$ cat config.mk
export PLATFORM = ihp-sg13g2
export DESIGN_NAME = memory_arbiter
export DESIGN_NICKNAME = d
export VERILOG_FILES = /design/src/rtl/memory_arbiter.sv
export SDC_FILE = /design/constraint.sdc
export NUM_CORES = 1
export LEC_CHECK = 0
export BUFFER_PORTS_ARGS = -buffer_cell sg13g2_buf_2
export CAP_MARGIN = 30
export CORE_UTILIZATION = 43
export CTS_CLUSTER_SIZE = 7
export DETAILED_ROUTE_END_ITERATION = 12
export PLACE_DENSITY = 0.89
export SYNTH_ARGS = -nofsm -noshare
export SYNTH_HDL_FRONTEND = slang
export SYNTH_SLANG_ARGS = --single-unit
$ cat constraint.sdc
create_clock -name CLK -period 2.85 [get_ports CLK]
set_clock_uncertainty 0.05 [all_clocks]
set_input_delay 0.1425 -clock CLK [delete_from_list [all_inputs] [get_ports CLK]]
set_output_delay 0.1425 -clock CLK [all_outputs]
set_load 0.05 [all_outputs]
$ cat src/rtl/memory_arbiter.sv
// memory_arbiter: round-robin arbiter sharing one RAM port among NREQ cache
// requesters (even index = icache, odd index = dcache). One transaction is
// in flight at a time; each access walks IDLE -> BUSY -> DONE.
// Optional macro DATA_PRIORITY_EN: odd (dcache) requesters win over even
// ones whenever any odd requester is pending.
module memory_arbiter #(
  parameter int unsigned NREQ = 4,
  parameter int unsigned AW   = 32,
  parameter int unsigned DW   = 32
) (
  input  logic               CLK,
  input  logic               RST,
  input  logic [NREQ-1:0]    req_ren,
  input  logic [NREQ-1:0]    req_wen,
  input  logic [NREQ*AW-1:0] req_addr,
  input  logic [NREQ*DW-1:0] req_store,
  output logic [NREQ-1:0]    req_done,
  output logic [DW-1:0]      req_load,
  output logic [NREQ-1:0]    grant,
  output logic               ram_ren,
  output logic               ram_wen,
  output logic [AW-1:0]      ram_addr,
  output logic [DW-1:0]      ram_store,
  input  logic [DW-1:0]      ram_load,
  input  logic               ram_ready
);

  localparam int unsigned IW = (NREQ > 1) ? $clog2(NREQ) : 1;

  typedef enum logic [1:0] {
    IDLE = 2'd0,
    BUSY = 2'd1,
    DONE = 2'd2
  } state_e;

  state_e          state_q, state_d;
  logic [NREQ-1:0] grant_q, grant_d;
  logic [IW-1:0]   last_q, last_d;
  logic [NREQ-1:0] req_done_q, req_done_d;
  logic [DW-1:0]   req_load_q, req_load_d;

  logic [NREQ-1:0] pending;
  logic [NREQ-1:0] eligible;
  logic [IW-1:0]   cand;
  logic [IW-1:0]   win_idx;
  logic            win_found;
`ifdef DATA_PRIORITY_EN
  logic [NREQ-1:0] odd_mask;
`endif

  // Round-robin search for the next owner, starting just after last_q.
  always_comb begin
    pending   = req_ren | req_wen;
`ifdef DATA_PRIORITY_EN
    odd_mask  = '0;
    for (int i = 0; i < int'(NREQ); i++) begin
      odd_mask[i] = ((i % 2) == 1);
    end
    eligible  = (|(pending & odd_mask)) ? (pending & odd_mask) : pending;
`else
    eligible  = pending;
`endif
    cand      = '0;
    win_idx   = '0;
    win_found = 1'b0;
    for (int k = 1; k <= int'(NREQ); k++) begin
      cand = IW'((32'(last_q) + 32'(k)) % NREQ);
      if (!win_found && eligible[cand]) begin
        win_found = 1'b1;
        win_idx   = cand;
      end
    end
  end

  // Next-state, RAM-side strobes/muxes and requester-side outputs.
  always_comb begin
    int unsigned sel;
    state_d    = state_q;
    grant_d    = grant_q;
    last_d     = last_q;
    req_done_d = '0;
    req_load_d = req_load_q;
    ram_ren    = 1'b0;
    ram_wen    = 1'b0;
    ram_addr   = '0;
    ram_store  = '0;
    sel        = 32'(last_q);

    case (state_q)
      IDLE: begin
        grant_d = '0;
        if (win_found) begin
          grant_d[win_idx] = 1'b1;
          last_d           = win_idx;
          state_d          = BUSY;
        end
      end
      BUSY: begin
        // Live strobes from the owner; a write wins over a simultaneous read.
        ram_wen   = req_wen[last_q];
        ram_ren   = req_ren[last_q] & ~req_wen[last_q];
        ram_addr  = req_addr[sel*AW +: AW];
        ram_store = req_store[sel*DW +: DW];
        if (ram_ready) begin
          if (ram_ren) begin
            req_load_d = ram_load;
          end
          req_done_d = grant_q;
          state_d    = DONE;
        end
      end
      DONE: begin
        grant_d = '0;
        state_d = IDLE;
      end
      default: begin
        grant_d = '0;
        state_d = IDLE;
      end
    endcase
  end

  // State and registered outputs; reset clears everything without a clock.
  always_ff @(posedge CLK or posedge RST) begin
    if (RST) begin
      state_q    <= IDLE;
      grant_q    <= '0;
      last_q     <= IW'(NREQ - 1);
      req_done_q <= '0;
      req_load_q <= '0;
    end else begin
      state_q    <= state_d;
      grant_q    <= grant_d;
      last_q     <= last_d;
      req_done_q <= req_done_d;
      req_load_q <= req_load_d;
    end
  end

  assign grant    = grant_q;
  assign req_done = req_done_q;
  assign req_load = req_load_q;

endmodule

# Word-level counts from Yosys, hierarchy flattened
# Cells that the tools add are included.
# totals
elab_cells	68
ff_bits	44
output_inout_bits	106
inputBits	299
# classes
order_cmp	7
n_eq_ne	3
add_sub_neg	4
reduce_logical	11
bitwise_logic	3
n_mux	33
n_shift	2
# op_table
operator	count
$shiftx 128x8->32	2
$mux 32	2
$lt 2x3->1 const B	6
$mux 1	13
$bmux 1 s2	6
$mux 2	6
$mux 4	3
$pmux 4 s2	1
$add 2x1->2 const B	2
$add 2x2->2 const B	2
$logic_and 1x1->1	4
$ne 2x2->1 const B	2
$or 4x4->4	1
$pmux 2 s2	1
$reduce_and 2->1	2
$logic_not 1->1	3
$reduce_and 3->1	1
$demux 1 s2	1
$eq 2x1->1 const B	1
$ge 2x1->1 const B	1
$logic_not 2->1	1
$and 1x1->1	1
$not 1->1	1

# Depth between registers and ports, before layout
# Gate-level depths: netlist (run 1).
# logic_depth
ltp_word	19
depth_mapped	6
ltp_nobuf	5

# Least setup slack after synthesis (run 1)
# No wires, ideal clock.
# synth_timing
path_kind	register to register
from	reg last_q[0]
to	reg req_load_q[0] (netlist: req_load[0])
setup_time_ns	0.123
arrival_ns	1.138
path_slack_ns	1.539
path_stages_with_launch	7
n_path_buf	2
required_ns	2.677
synth_period_minus_slack_ns	1.311
cell_sequence	dfrbpq_1 > buf_16 > mux4_1 > nand2b_2 > nor3_2 > buf_8 > mux2_1
# synth_via
elab_chain_cells	5
elab_cells_between_ends	7
classes_between	4 x mux; 2 x bitwise; 1 x reduce/logical
# synth_lines
item	line_no	rtl
start: declaration	38	logic [IW-1:0] last_q, last_d;
start signal: assignment	128	last_q <= IW'(NREQ - 1);
start signal: assignment	134	last_q <= last_d;
$bmux 1 s2	101	ram_ren = req_ren[last_q] & ~req_wen[last_q];
$mux 1 (not written as such)	101	
$not 1->1	101	
$and 1x1->1 *	101	
$reduce_and 3->1 (no line) *	n/a	
end signal: assignment	136	req_load_q <= req_load_d;
end: declaration	40	logic [DW-1:0] req_load_q, req_load_d;
# Mark *: on every way between the ends. The rest lies on a longest branch, timed or not. The select of a mux whose other input is x is not followed.
# A chain may end at the register's enable or synchronous reset.

# Worst setup path after layout (run 1)
# layout_timing
from	reg last_q[1]
to	out ram_addr[28]
# layout_via
elab_chain_cells	2
# layout_lines
item	line_no	rtl
$shiftx 128x8->32	102	ram_addr = req_addr[sel*AW +: AW];
$mux 32	89	case (state_q)
end: declaration	22	output logic [AW-1:0] ram_addr,
# No other way between the ends.

==> results.txt, run 1 <==
largest net degree at the start of global routing -> 9
Metal3 wire length -> 12400 um
Initial DRT Pass Iterations -> 6
fin nets -> 1007
Avg Inst Size Synth -> 23.6 um2
CTS Sinks -> 44
Hold Buf Count CTS -> 0
Via-to-Cell Ratio -> 6.11
number of remaining DRC errors -> 0
Starting Density -> 44.1%
num tapcells -> 0
CTS resizes -> 0
power density over the cells -> 519 nW/um2
clock buffer count from CTS -> 9
CP Data Arrival Time -> 1.90 ns
Yosys reg bits -> 44
Fin. Hold Viols -> 0
FF/Latch Area -> 2160 um2
Min Clock Period, post-route -> 2.09 ns
TNS Setup -> 0 ns
Max-cap violations -> 0
Antenna Nets Post-Route -> 0
share of layout cells above drive strength 1 -> 58.6%
period utilization -> 73.3%
Cell Rows -> 32
most frequent CP cell -> buf_1
Final Routed Wirelength -> 28200 um
Distinct cells, synth -> 23
CTS root buffer -> buf_4
worst-path cell chain -> buf_1, buf_1, buf_1, mux4_1, and2_1, buf_2
Max clock buf depth -> 2
Slew headroom -> 83.0%
vias in the first global route -> 4481
FF-to-FF path depth -> 6
area grow syn2layout -> 58.0%
instance count on the critical path -> 6
CTS tree -> done
fin worst setup slack -> 0.760 ns
critical path's top delay family -> buffers and inverters
setup bufs post-CTS -> 0
grt ovf -> 0
CP endpoint kind -> output pin
Post-DP HPWL -> 25200 um
Port Buf Inserts -> 404
largest area contributor in the netlist -> mux4_1
Critical Path Fanout Max -> 8
die width -> 159 um
synthesized instance count -> 279
CP max stage cell -> buf_1
H-tree levels -> 3
Worst-path clk slew -> 0.05 ns
CP Launch Type -> flop
WP data required -> 2.66 ns
Hold WC Path Type -> in2reg
slowest cell delay on critical path -> 0.38 ns
first-pass GRT wire length -> 39400 um
final setup vio count -> 0
max-fanout violation count -> 0
fillers -> 685
Metal2 wire length -> 13900 um
RSZ-0062 raised after global routing -> false
Final Util -> 69.7%
Die Y -> 159 um
gr usage total -> 14.4%
peak supply drop -> 0.00920 V
wire per inst -> 39.7 um
initial antenna violation count -> 0
I/O Pins -> 405
run status -> complete, no violations
largest cells by area after synthesis -> mux4_1, dfrbpq_1, and2_1
n_diodes -> 0
synthesized area -> 6580 um2
Pleak -> 374 nW
multi-input logic area -> 4110 um2
post-synthesis sequential area ratio -> 32.8%
Initial DRC Count -> 355
Least-Margin Pin Slew -> 0.427 ns
Core ar. -> 14900 um2
gpl congestion -> 0.740
fmax -> 478 MHz
yosys warns -> 1
vias -> 4336
post-place setup slack -> 1.04 ns
Metal4 WL -> 1740 um
post-synth top area share -> 38.2%
Setup CP Type -> reg2out
Post-Syn Nets -> 578
hold-critical path depth -> 2
die area -> 25200 um2
Critical path buffers and inverters -> 4
later-pin clock latency in the skew report -> 0.22 ns
max-slew violation count -> 0
-- flip-flops by register name, summed over array words and instances, names as in the netlist --
register,flops
req_load,32
grant,4
req_done,4
last_q,2
state_q,2
-- power by group --
part	switching (mW)	total (mW)	internal, mW
clock	0.137	0.257	0.120
combinational	2.13	3.81	1.69
sequential	0.112	1.32	1.21
total	2.38	5.39	3.02
-- cells by family after synthesis --
logic type      share of synthesized area, %
buf+inv                                 4.74
flops                                   32.8
mux                                     47.3
compound gates                          2.09
simple gates                            13.1
-- cells in the final DEF, fill, tap and decap left out, drive strengths merged, types with 2 or more instances in the layout --
master and instances:
nor2 8, inv 6, dfrbpq 44, mux2 33
or2 2, a21o 3, nand2 4, and2 72
mux4 66, nand2b 4, buf 454, a221oi 3
o21ai 5, nand3b 2
-- path summary, 6_finish.rpt --
path                       slack [ns]       from            to
max                              0.76  last_q[1]  ram_addr[28]
min                              0.03  ram_ready    state_q[0]
max reg2reg                      1.06  last_q[0]  req_load[23]
min reg2reg                      0.24   grant[3]   req_done[3]
max in group asynchronous        2.26        RST  req_load[24]
min in group asynchronous        0.19        RST  req_load[16]
-- cells in the mapped netlist --
| master | count |
|---|---|
| buf_1 | 16 |
| mux2_1 | 33 |
| buf_16 | 1 |
| dfrbpq_1 | 44 |
| inv_1 | 2 |
| nand2b_2 | 1 |
| nand3b_1 | 2 |
| buf_2 | 6 |
| or2_1 | 2 |
| mux4_1 | 66 |
| nand4_1 | 1 |
| a22oi_1 | 1 |
| nor2b_1 | 1 |
| and2_1 | 72 |
| nor2_1 | 8 |
| nor3_2 | 1 |
| nand2b_1 | 3 |
| buf_8 | 3 |
| nand2_1 | 4 |
| buf_4 | 1 |
| a221oi_1 | 3 |
| o21ai_1 | 5 |
| a21o_1 | 3 |
-- final cells by class --
class	instances	share of cell area (%)
Timing Repair Buffer	445	38.1
Multi-Input combinational cell	206	39.6
Clock buffer	9	1.26
Clock inverter	4	0.209
Sequential cell	44	20.7
Inverter	2	0.105
-- metal layers --
metal   share of wire (%)  global-route usage (%)
Metal5               0.30                   0.179
Metal4                6.2                    1.85
Metal3                 44                    21.8
Metal2                 49                    35.7
-- metrics by stage --
stage | area (um2) | std cells | power, mW | hold WS, ns
final | 10400 | 710 | 5.39 | 0.0263
after global routing | 10400 | 710 | 5.60 | 0.00544
after CTS | 10400 | 710 | 5.39 | 0.0251
after detailed placement | 10200 | 697 | 5.13 | 0.228
after global placement | 10200 | 697 | 5.05 | 0.226
after floorplan | 6580 | 279 | 4.18 | 0.175
Note: power is estimated with default switching activity, not from simulation.
==> run 2, diff against run 1 <==
Settings changed: ABC_AREA set to 1, CORE_UTILIZATION 43 to 38, PLACE_DENSITY 0.89 to 0.8.
Clock period 2.85 ns to 1.7 ns, I/O delays scaled along.
==> run 2 against run 1 <==
Effect of this change: critical path depth unchanged; first-iteration DRC count increased by 39%; largest power group unchanged; count of clock-buffer cells in the layout is the same; worst setup slack worse by 0.64 ns; sequential power rose by 61%; non-clock buffer count grew 69; sequential share of layout area decreased by 2.1 points; synthesized cell count up 120%; total power up 72%.
==> results.txt, run 2 <==
Max-cap violations -> 0 (unchanged)
Antenna Nets Post-Route -> 0 (unchanged)
Hold WC Path Type -> in2reg
H-tree levels -> 3 (unchanged)
clock buffer count from CTS -> 9 (unchanged)
CTS root buffer -> buf_8
Starting Density -> 39.1% (-5.0 points)
fillers -> 1089 (+59%)
FF/Latch Area -> 2160 um2 (about the same)
die area -> 30500 um2 (+21%)
period utilization -> 92.8%
Slew headroom -> 91.0% (+8.0 points)
power density over the cells -> 803 nW/um2 (+55%)
Pwr Total -> 9.30 mW (+72%)
initial antenna violation count -> 0 (unchanged)
Die Y -> 175 um (+10%)
later-pin clock latency in the skew report -> 0.17 ns (-0.05 ns)
Post-Layout Inst Area -> 11600 um2 (+11%)
largest area contributor in the netlist -> dfrbpq_1
Final Routed Wirelength -> 33000 um (+17%)
number of remaining DRC errors -> 0 (unchanged)
multi-input logic area -> 4380 um2 (+6.5%)
vias -> 6300 (+45%)
TNS Setup -> 0 ns (unchanged)
post-synthesis sequential area ratio -> 29.1% (-3.7 points)
Pleak -> 534 nW (+43%)
setup bufs post-CTS -> 0 (unchanged)
RSZ-0062 raised after global routing -> true
Min Clock Period, post-route -> 1.58 ns
Worst-path clk slew -> 0.03 ns (-0.02 ns)
Metal4 global-route usage -> 1.33% (-0.52 points)
CP Data Arrival Time -> 1.44 ns (-0.46 ns)
Critical path buffers and inverters -> 4 (unchanged)
Initial DRT Pass Iterations -> 4 (-2)
commonest non-fill, non-tap cell in the layout -> buf_2
most frequent cells after synthesis -> nand2_1, o21ai_1, a21oi_1
Cell Rows -> 36 (+13%)
slowest cell delay on critical path -> 0.26 ns (-0.12 ns)
Setup CP Type -> reg2out
max-slew violation count -> 0 (unchanged)
Via-to-Cell Ratio -> 5.79 (-5.3%)
synthesized instance count -> 622 (+120%)
CP endpoint kind -> output pin
Avg Inst Size Synth -> 11.9 um2 (-49%)
Port Buf Inserts -> 404 (unchanged)
fin nets -> 1386 (+38%)
num tapcells -> 0 (unchanged)
CP Launch Type -> flop
most frequent cell after synthesis -> nand2_1
Distinct cells, synth -> 25 (+8.7%)
worst-path cell chain -> buf_2, buf_1, buf_1, o21ai_1, a221oi_1, buf_2
first-pass GRT wire length -> 46000 um (+17%)
Max clock buf depth -> 2 (unchanged)
die width -> 175 um (+10%)
CTS Sinks -> 44 (unchanged)
Post-Syn Nets -> 921 (+59%)
yosys warns -> 1 (unchanged)
Metal2 wire length -> 15600 um (+12%)
grt Metal2 use -> 33.0% (-2.7 points)
Placed Instance Area -> 11300 um2 (+10%)
largest cells by area after synthesis -> dfrbpq_1, nand2_1, a221oi_1
r2r setup slk -> 0.28 ns (-0.78 ns)
Hold Worst Slack -> 0.0334 ns (+0.00714 ns)
most used routing layer in global routing -> Metal2
CP max stage cell -> dfrbpq_1
n_diodes -> 0 (unchanged)
area grow syn2layout -> 56.2%
commonest non-fill, non-tap cells in the layout -> buf_2, nand2_1, o21ai_1
Least-Margin Pin Slew -> 0.226 ns (-0.201 ns)
max-fanout violation count -> 0 (unchanged)
synthesized area -> 7410 um2 (+13%)
largest net degree at the start of global routing -> 9 (unchanged)
gpl congestion -> 0.695 (-6.1%)
gr usage total -> 13.9% (-0.55 points)
critical path's top delay family -> buffers and inverters
final setup vio count -> 0 (unchanged)
post-synth top area share -> 29.1% (-9.1 points)
grt ovf -> 0 (unchanged)
I/O Pins -> 405 (unchanged)
Core ar. -> 18900 um2 (+27%)
Fin. Hold Viols -> 0 (unchanged)
Largest register FFs -> 32 (unchanged)
peak supply drop -> 0.0261 V (+180%)
Post-DP HPWL -> 29100 um (+15%)
run status -> complete, no violations
wire per inst -> 30.3 um (-24%)
CTS tree -> done
GR Layer Usage Metal3 -> 21.8% (+0.027 points)
Metal3 wire length -> 14700 um (+19%)
Initial DRC Count -> 493 (+39%)
vias in the first global route -> 6086 (+36%)
Critical Path Fanout Max -> 8 (unchanged)
Metal4 WL -> 2310 um (+33%)
fmax -> 634 MHz
share of layout cells above drive strength 1 -> 40.7% (-18 points)
Synth Flop Type -> dfrbpq_1
Yosys reg bits -> 44 (unchanged)
WP data required -> 1.56 ns (-1.10 ns)
## run 2: cell count changes in the layout (fill, tap and decap cells not counted), moves of 33 or more
| cell | before | now |
|---|---|---|
| a21oi_1 | 0 | 67 |
| a221oi_1 | 3 | 64 |
| and2_1 | 72 | 1 |
| buf_1 | 40 | 94 |
| inv_1 | 6 | 50 |
| mux2_1 | 33 | 0 |
| mux4_1 | 66 | 0 |
| nand2_1 | 4 | 130 |
| nand2b_1 | 3 | 65 |
| o21ai_1 | 5 | 102 |
## run 2: final timing paths
check	startpoint	endpoint	cells past startpoint
setup / recovery	last_q[1]	ram_addr[31]	6
hold / removal	ram_load[23]	req_load[23]	3
setup reg to reg	last_q[0]	req_load[10]	8
hold reg to reg	req_load[3]	req_load[3]	2
max in group asynchronous	RST	req_done[2]	4
min in group asynchronous	RST	req_load[26]	3
## run 2: what timing repair did
item / 4_1_cts / 5_1_grt
setup endpoints to repair: 0 / 22
hold buffers: 0 / 0
gates resized for setup: 0 / 9
## run 2: final cells by class
type | instances | area share (%)
Clock buffer | 9 | 1.83
Inverter | 49 | 2.45
Timing Repair Buffer | 514 | 39.0
Multi-Input combinational cell | 469 | 37.9
Sequential cell | 44 | 18.6
Clock inverter | 4 | 0.188
## run 2: cell families after synthesis
logic type	share of synthesized area, %
compound gates	33.2
flops	29.1
xor+xnor	0.392
buf+inv	11.8
simple gates	25.5
## run 2: power by group
part / switching (mW) / internal (mW) / total [mW]
Clock: 0.265 / 0.396 / 0.661
Sequential: 0.157 / 1.97 / 2.12
Combinational: 4.58 / 1.93 / 6.51
## run 2: metal layers
layer   up-vias  part of all wire [%]
Metal2     2913                    47
Metal5        -                   1.2
Metal4       16                   7.0
Metal1     3116                     -
Metal3      255                    45
## run 2: metrics by stage
stage                     cells  setup WS, ns  utilization, %
after floorplan             622         0.299               -
after global placement     1076         0.267            59.7
after detailed placement   1076         0.232            59.7
after CTS                  1089        0.0783            61.0
after global routing       1089       -0.0156            61.1
final                      1089         0.123            61.1
## run 2: worst min-delay path: stages
cell     delay (ns)
buf_2          0.06
inv_1          0.03
o21ai_1        0.05
==> run 3, diff against run 2 <==
Settings changed: CORE_UTILIZATION 38 to 45, PLACE_DENSITY 0.8 to 0.89.
Clock period 1.7 ns to 2 ns, I/O delays scaled along.
==> run 3 against run 2 <==
Effect of this change: largest power group unchanged; combinational power is 15% lower; cell area is 0.74% higher; cell count is 0.64% higher; non-clock buffer count is 7 higher; critical path type unchanged; hold slack worse by 0.027 ns; utilization is 12 points higher; count of clock-buffer cells in the layout stayed put; global-route usage is 2.5 points higher.
==> results.txt, run 3 (synthesis results as in run 2) <==
TNS Setup -> 0 ns (unchanged)
gpl congestion -> 0.744 (+7.1%)
Pwr Total -> 7.66 mW (-18%)
max-fanout violation count -> 0 (unchanged)
Critical Path Fanout Max -> 8 (unchanged)
largest net degree at the start of global routing -> 9 (unchanged)
Hold Worst Slack -> 0.00611 ns (-0.0273 ns)
commonest non-fill, non-tap cells in the layout -> buf_2, nand2_1, o21ai_1
commonest non-fill, non-tap cell in the layout -> buf_2
Fin. Hold Viols -> 0 (unchanged)
die area -> 26700 um2 (-13%)
fin nets -> 1393 (+0.51%)
Die Y -> 163 um (-6.5%)
fin worst setup slack -> 0.199 ns (+0.0762 ns)
die width -> 163 um (-6.5%)
Initial DRC Count -> 541 (+9.7%)
num tapcells -> 0 (unchanged)
initial antenna violation count -> 0 (unchanged)
grt ovf -> 0 (unchanged)
slowest cell delay on critical path -> 0.22 ns (-0.04 ns)
wire per inst -> 31.0 um (+2.3%)
gr usage total -> 16.4% (+2.5 points)
n_diodes -> 0 (unchanged)
Metal3 wire length -> 14700 um (about the same)
number of remaining DRC errors -> 0 (unchanged)
Least-Margin Pin Slew -> 0.272 ns (+0.0458 ns)
vias -> 6535 (+3.7%)
RSZ-0062 raised after global routing -> false
Final Routed Wirelength -> 34000 um (+3.0%)
worst-path cell chain -> inv_1, nor2_1, inv_1, buf_1, buf_1, buf_1, a221oi_1, buf_2
WP data required -> 1.85 ns (+0.29 ns)
Via-to-Cell Ratio -> 5.96 (+3.1%)
Worst-path clk slew -> 0.05 ns (+0.02 ns)
most frequent CP cell -> buf_1
fillers -> 820 (-25%)
Antenna Nets Post-Route -> 0 (unchanged)
later-pin clock latency in the skew report -> 0.22 ns (+0.05 ns)
CTS Sinks -> 44 (unchanged)
Setup CP Type -> reg2out
vias in the first global route -> 6201 (+1.9%)
Starting Density -> 46.5% (+7.4 points)
Largest register FFs -> 32 (unchanged)
CP endpoint kind -> output pin
Metal2 wire length -> 16000 um (+2.5%)
CTS root buffer -> buf_4
power density over the cells -> 657 nW/um2 (-18%)
CP max stage cell -> nor2_1
Post-DP HPWL -> 29000 um (-0.26%)
Max clock buf depth -> 2 (unchanged)
I/O Pins -> 405 (unchanged)
post-place setup slack -> 0.439 ns (+0.207 ns)
H-tree levels -> 3 (unchanged)
Initial DRT Pass Iterations -> 5 (+1)
Metal4 WL -> 3050 um (+32%)
first-pass GRT wire length -> 47000 um (+2.2%)
area grow syn2layout -> 57.4%
Cell Rows -> 33 (-8.3%)
CP Launch Type -> flop
final setup vio count -> 0 (unchanged)
fmax -> 555 MHz
Post-Layout Inst Area -> 11700 um2 (+0.74%)
Pleak -> 351 nW (-34%)
Max-cap violations -> 0 (unchanged)
Hold WC Path Type -> in2reg
CP Data Arrival Time -> 1.65 ns (+0.21 ns)
setup bufs post-CTS -> 0 (unchanged)
clock buffer count from CTS -> 9 (unchanged)
Slew headroom -> 89.2% (-1.8 points)
period utilization -> 90.1%
Core ar. -> 15900 um2 (-16%)
Placed Instance Area -> 11200 um2 (-1.0%)
Port Buf Inserts -> 404 (unchanged)
CTS tree -> done
max-slew violation count -> 0 (unchanged)
peak supply drop -> 0.0121 V (-54%)
share of layout cells above drive strength 1 -> 39.0% (-1.7 points)
run status -> complete, no violations
Min Clock Period, post-route -> 1.80 ns
run 3: cell types whose count changed in the layout (fill, tap and decap cells not counted), sizes merged:
cell,delta
dlygate4sd3,+19
buf,-12
run 3: area by class of cell:
| class | instances | area [um2] | share of cell area [%] |
|---|---|---|---|
| clock buffer | 9 | 131 | 1.12 |
| clock inverter | 4 | 21.8 | 0.187 |
| inverter | 49 | 283 | 2.43 |
| multi-input combinational | 469 | 4380 | 37.6 |
| sequential | 44 | 2160 | 18.5 |
| timing repair buffer | 521 | 4690 | 40.2 |
run 3: per-stage QoR:
step / instances / util (%)
after floorplan: 622 / -
after global placement: 1064 / 70.3
after detailed placement: 1064 / 70.3
after CTS: 1090 / 72.6
after global routing: 1096 / 73.2
final: 1096 / 73.2
run 3: path summary, 6_finish.rpt:
check / from / end / slack [ns] / cells past startpoint
max reg2reg: last_q[0] / req_load[12] / 0.38 / 11
max in group asynchronous: RST / state_q[1] / 1.13 / 5
min: ram_load[30] / req_load[30] / 0.006 / 3
min reg2reg: req_load[13] / req_load[13] / 0.24 / 2
min in group asynchronous: RST / req_load[26] / 0.13 / 2
max: state_q[0] / ram_addr[6] / 0.20 / 8
run 3: layer usage:
layer | part of all wire, % | GRT usage [%] | vias to the layer above
Metal2 | 47 | 40.1 | 3014
Metal3 | 43 | 25.5 | 379
Metal1 | - | - | 3129
Metal4 | 9.0 | 1.29 | 13
Metal5 | 0.75 | 0.324 | -
run 3: power breakdown:
group / switching [mW] / internal [mW] / total [mW]
Sequential: 0.118 / 1.66 / 1.78
Clock: 0.192 / 0.171 / 0.363
Combinational: 3.93 / 1.58 / 5.51
run 3: timing repair:
| action | 4_1_cts | 5_1_grt |
|---|---|---|
| hold buffers | 13 | 6 |
| endpoints found under the hold margin | 13 | 6 |
| gates resized for setup | 0 | 0 |
run 3: critical path, delay by kind of cell, from the launching register on:
kind                   cells  cell delay, ns
AOI/OAI and AO/OA          1            0.14
buffers and inverters      6            0.88
DFF                        1            0.19
and+or+nand+nor            1            0.22
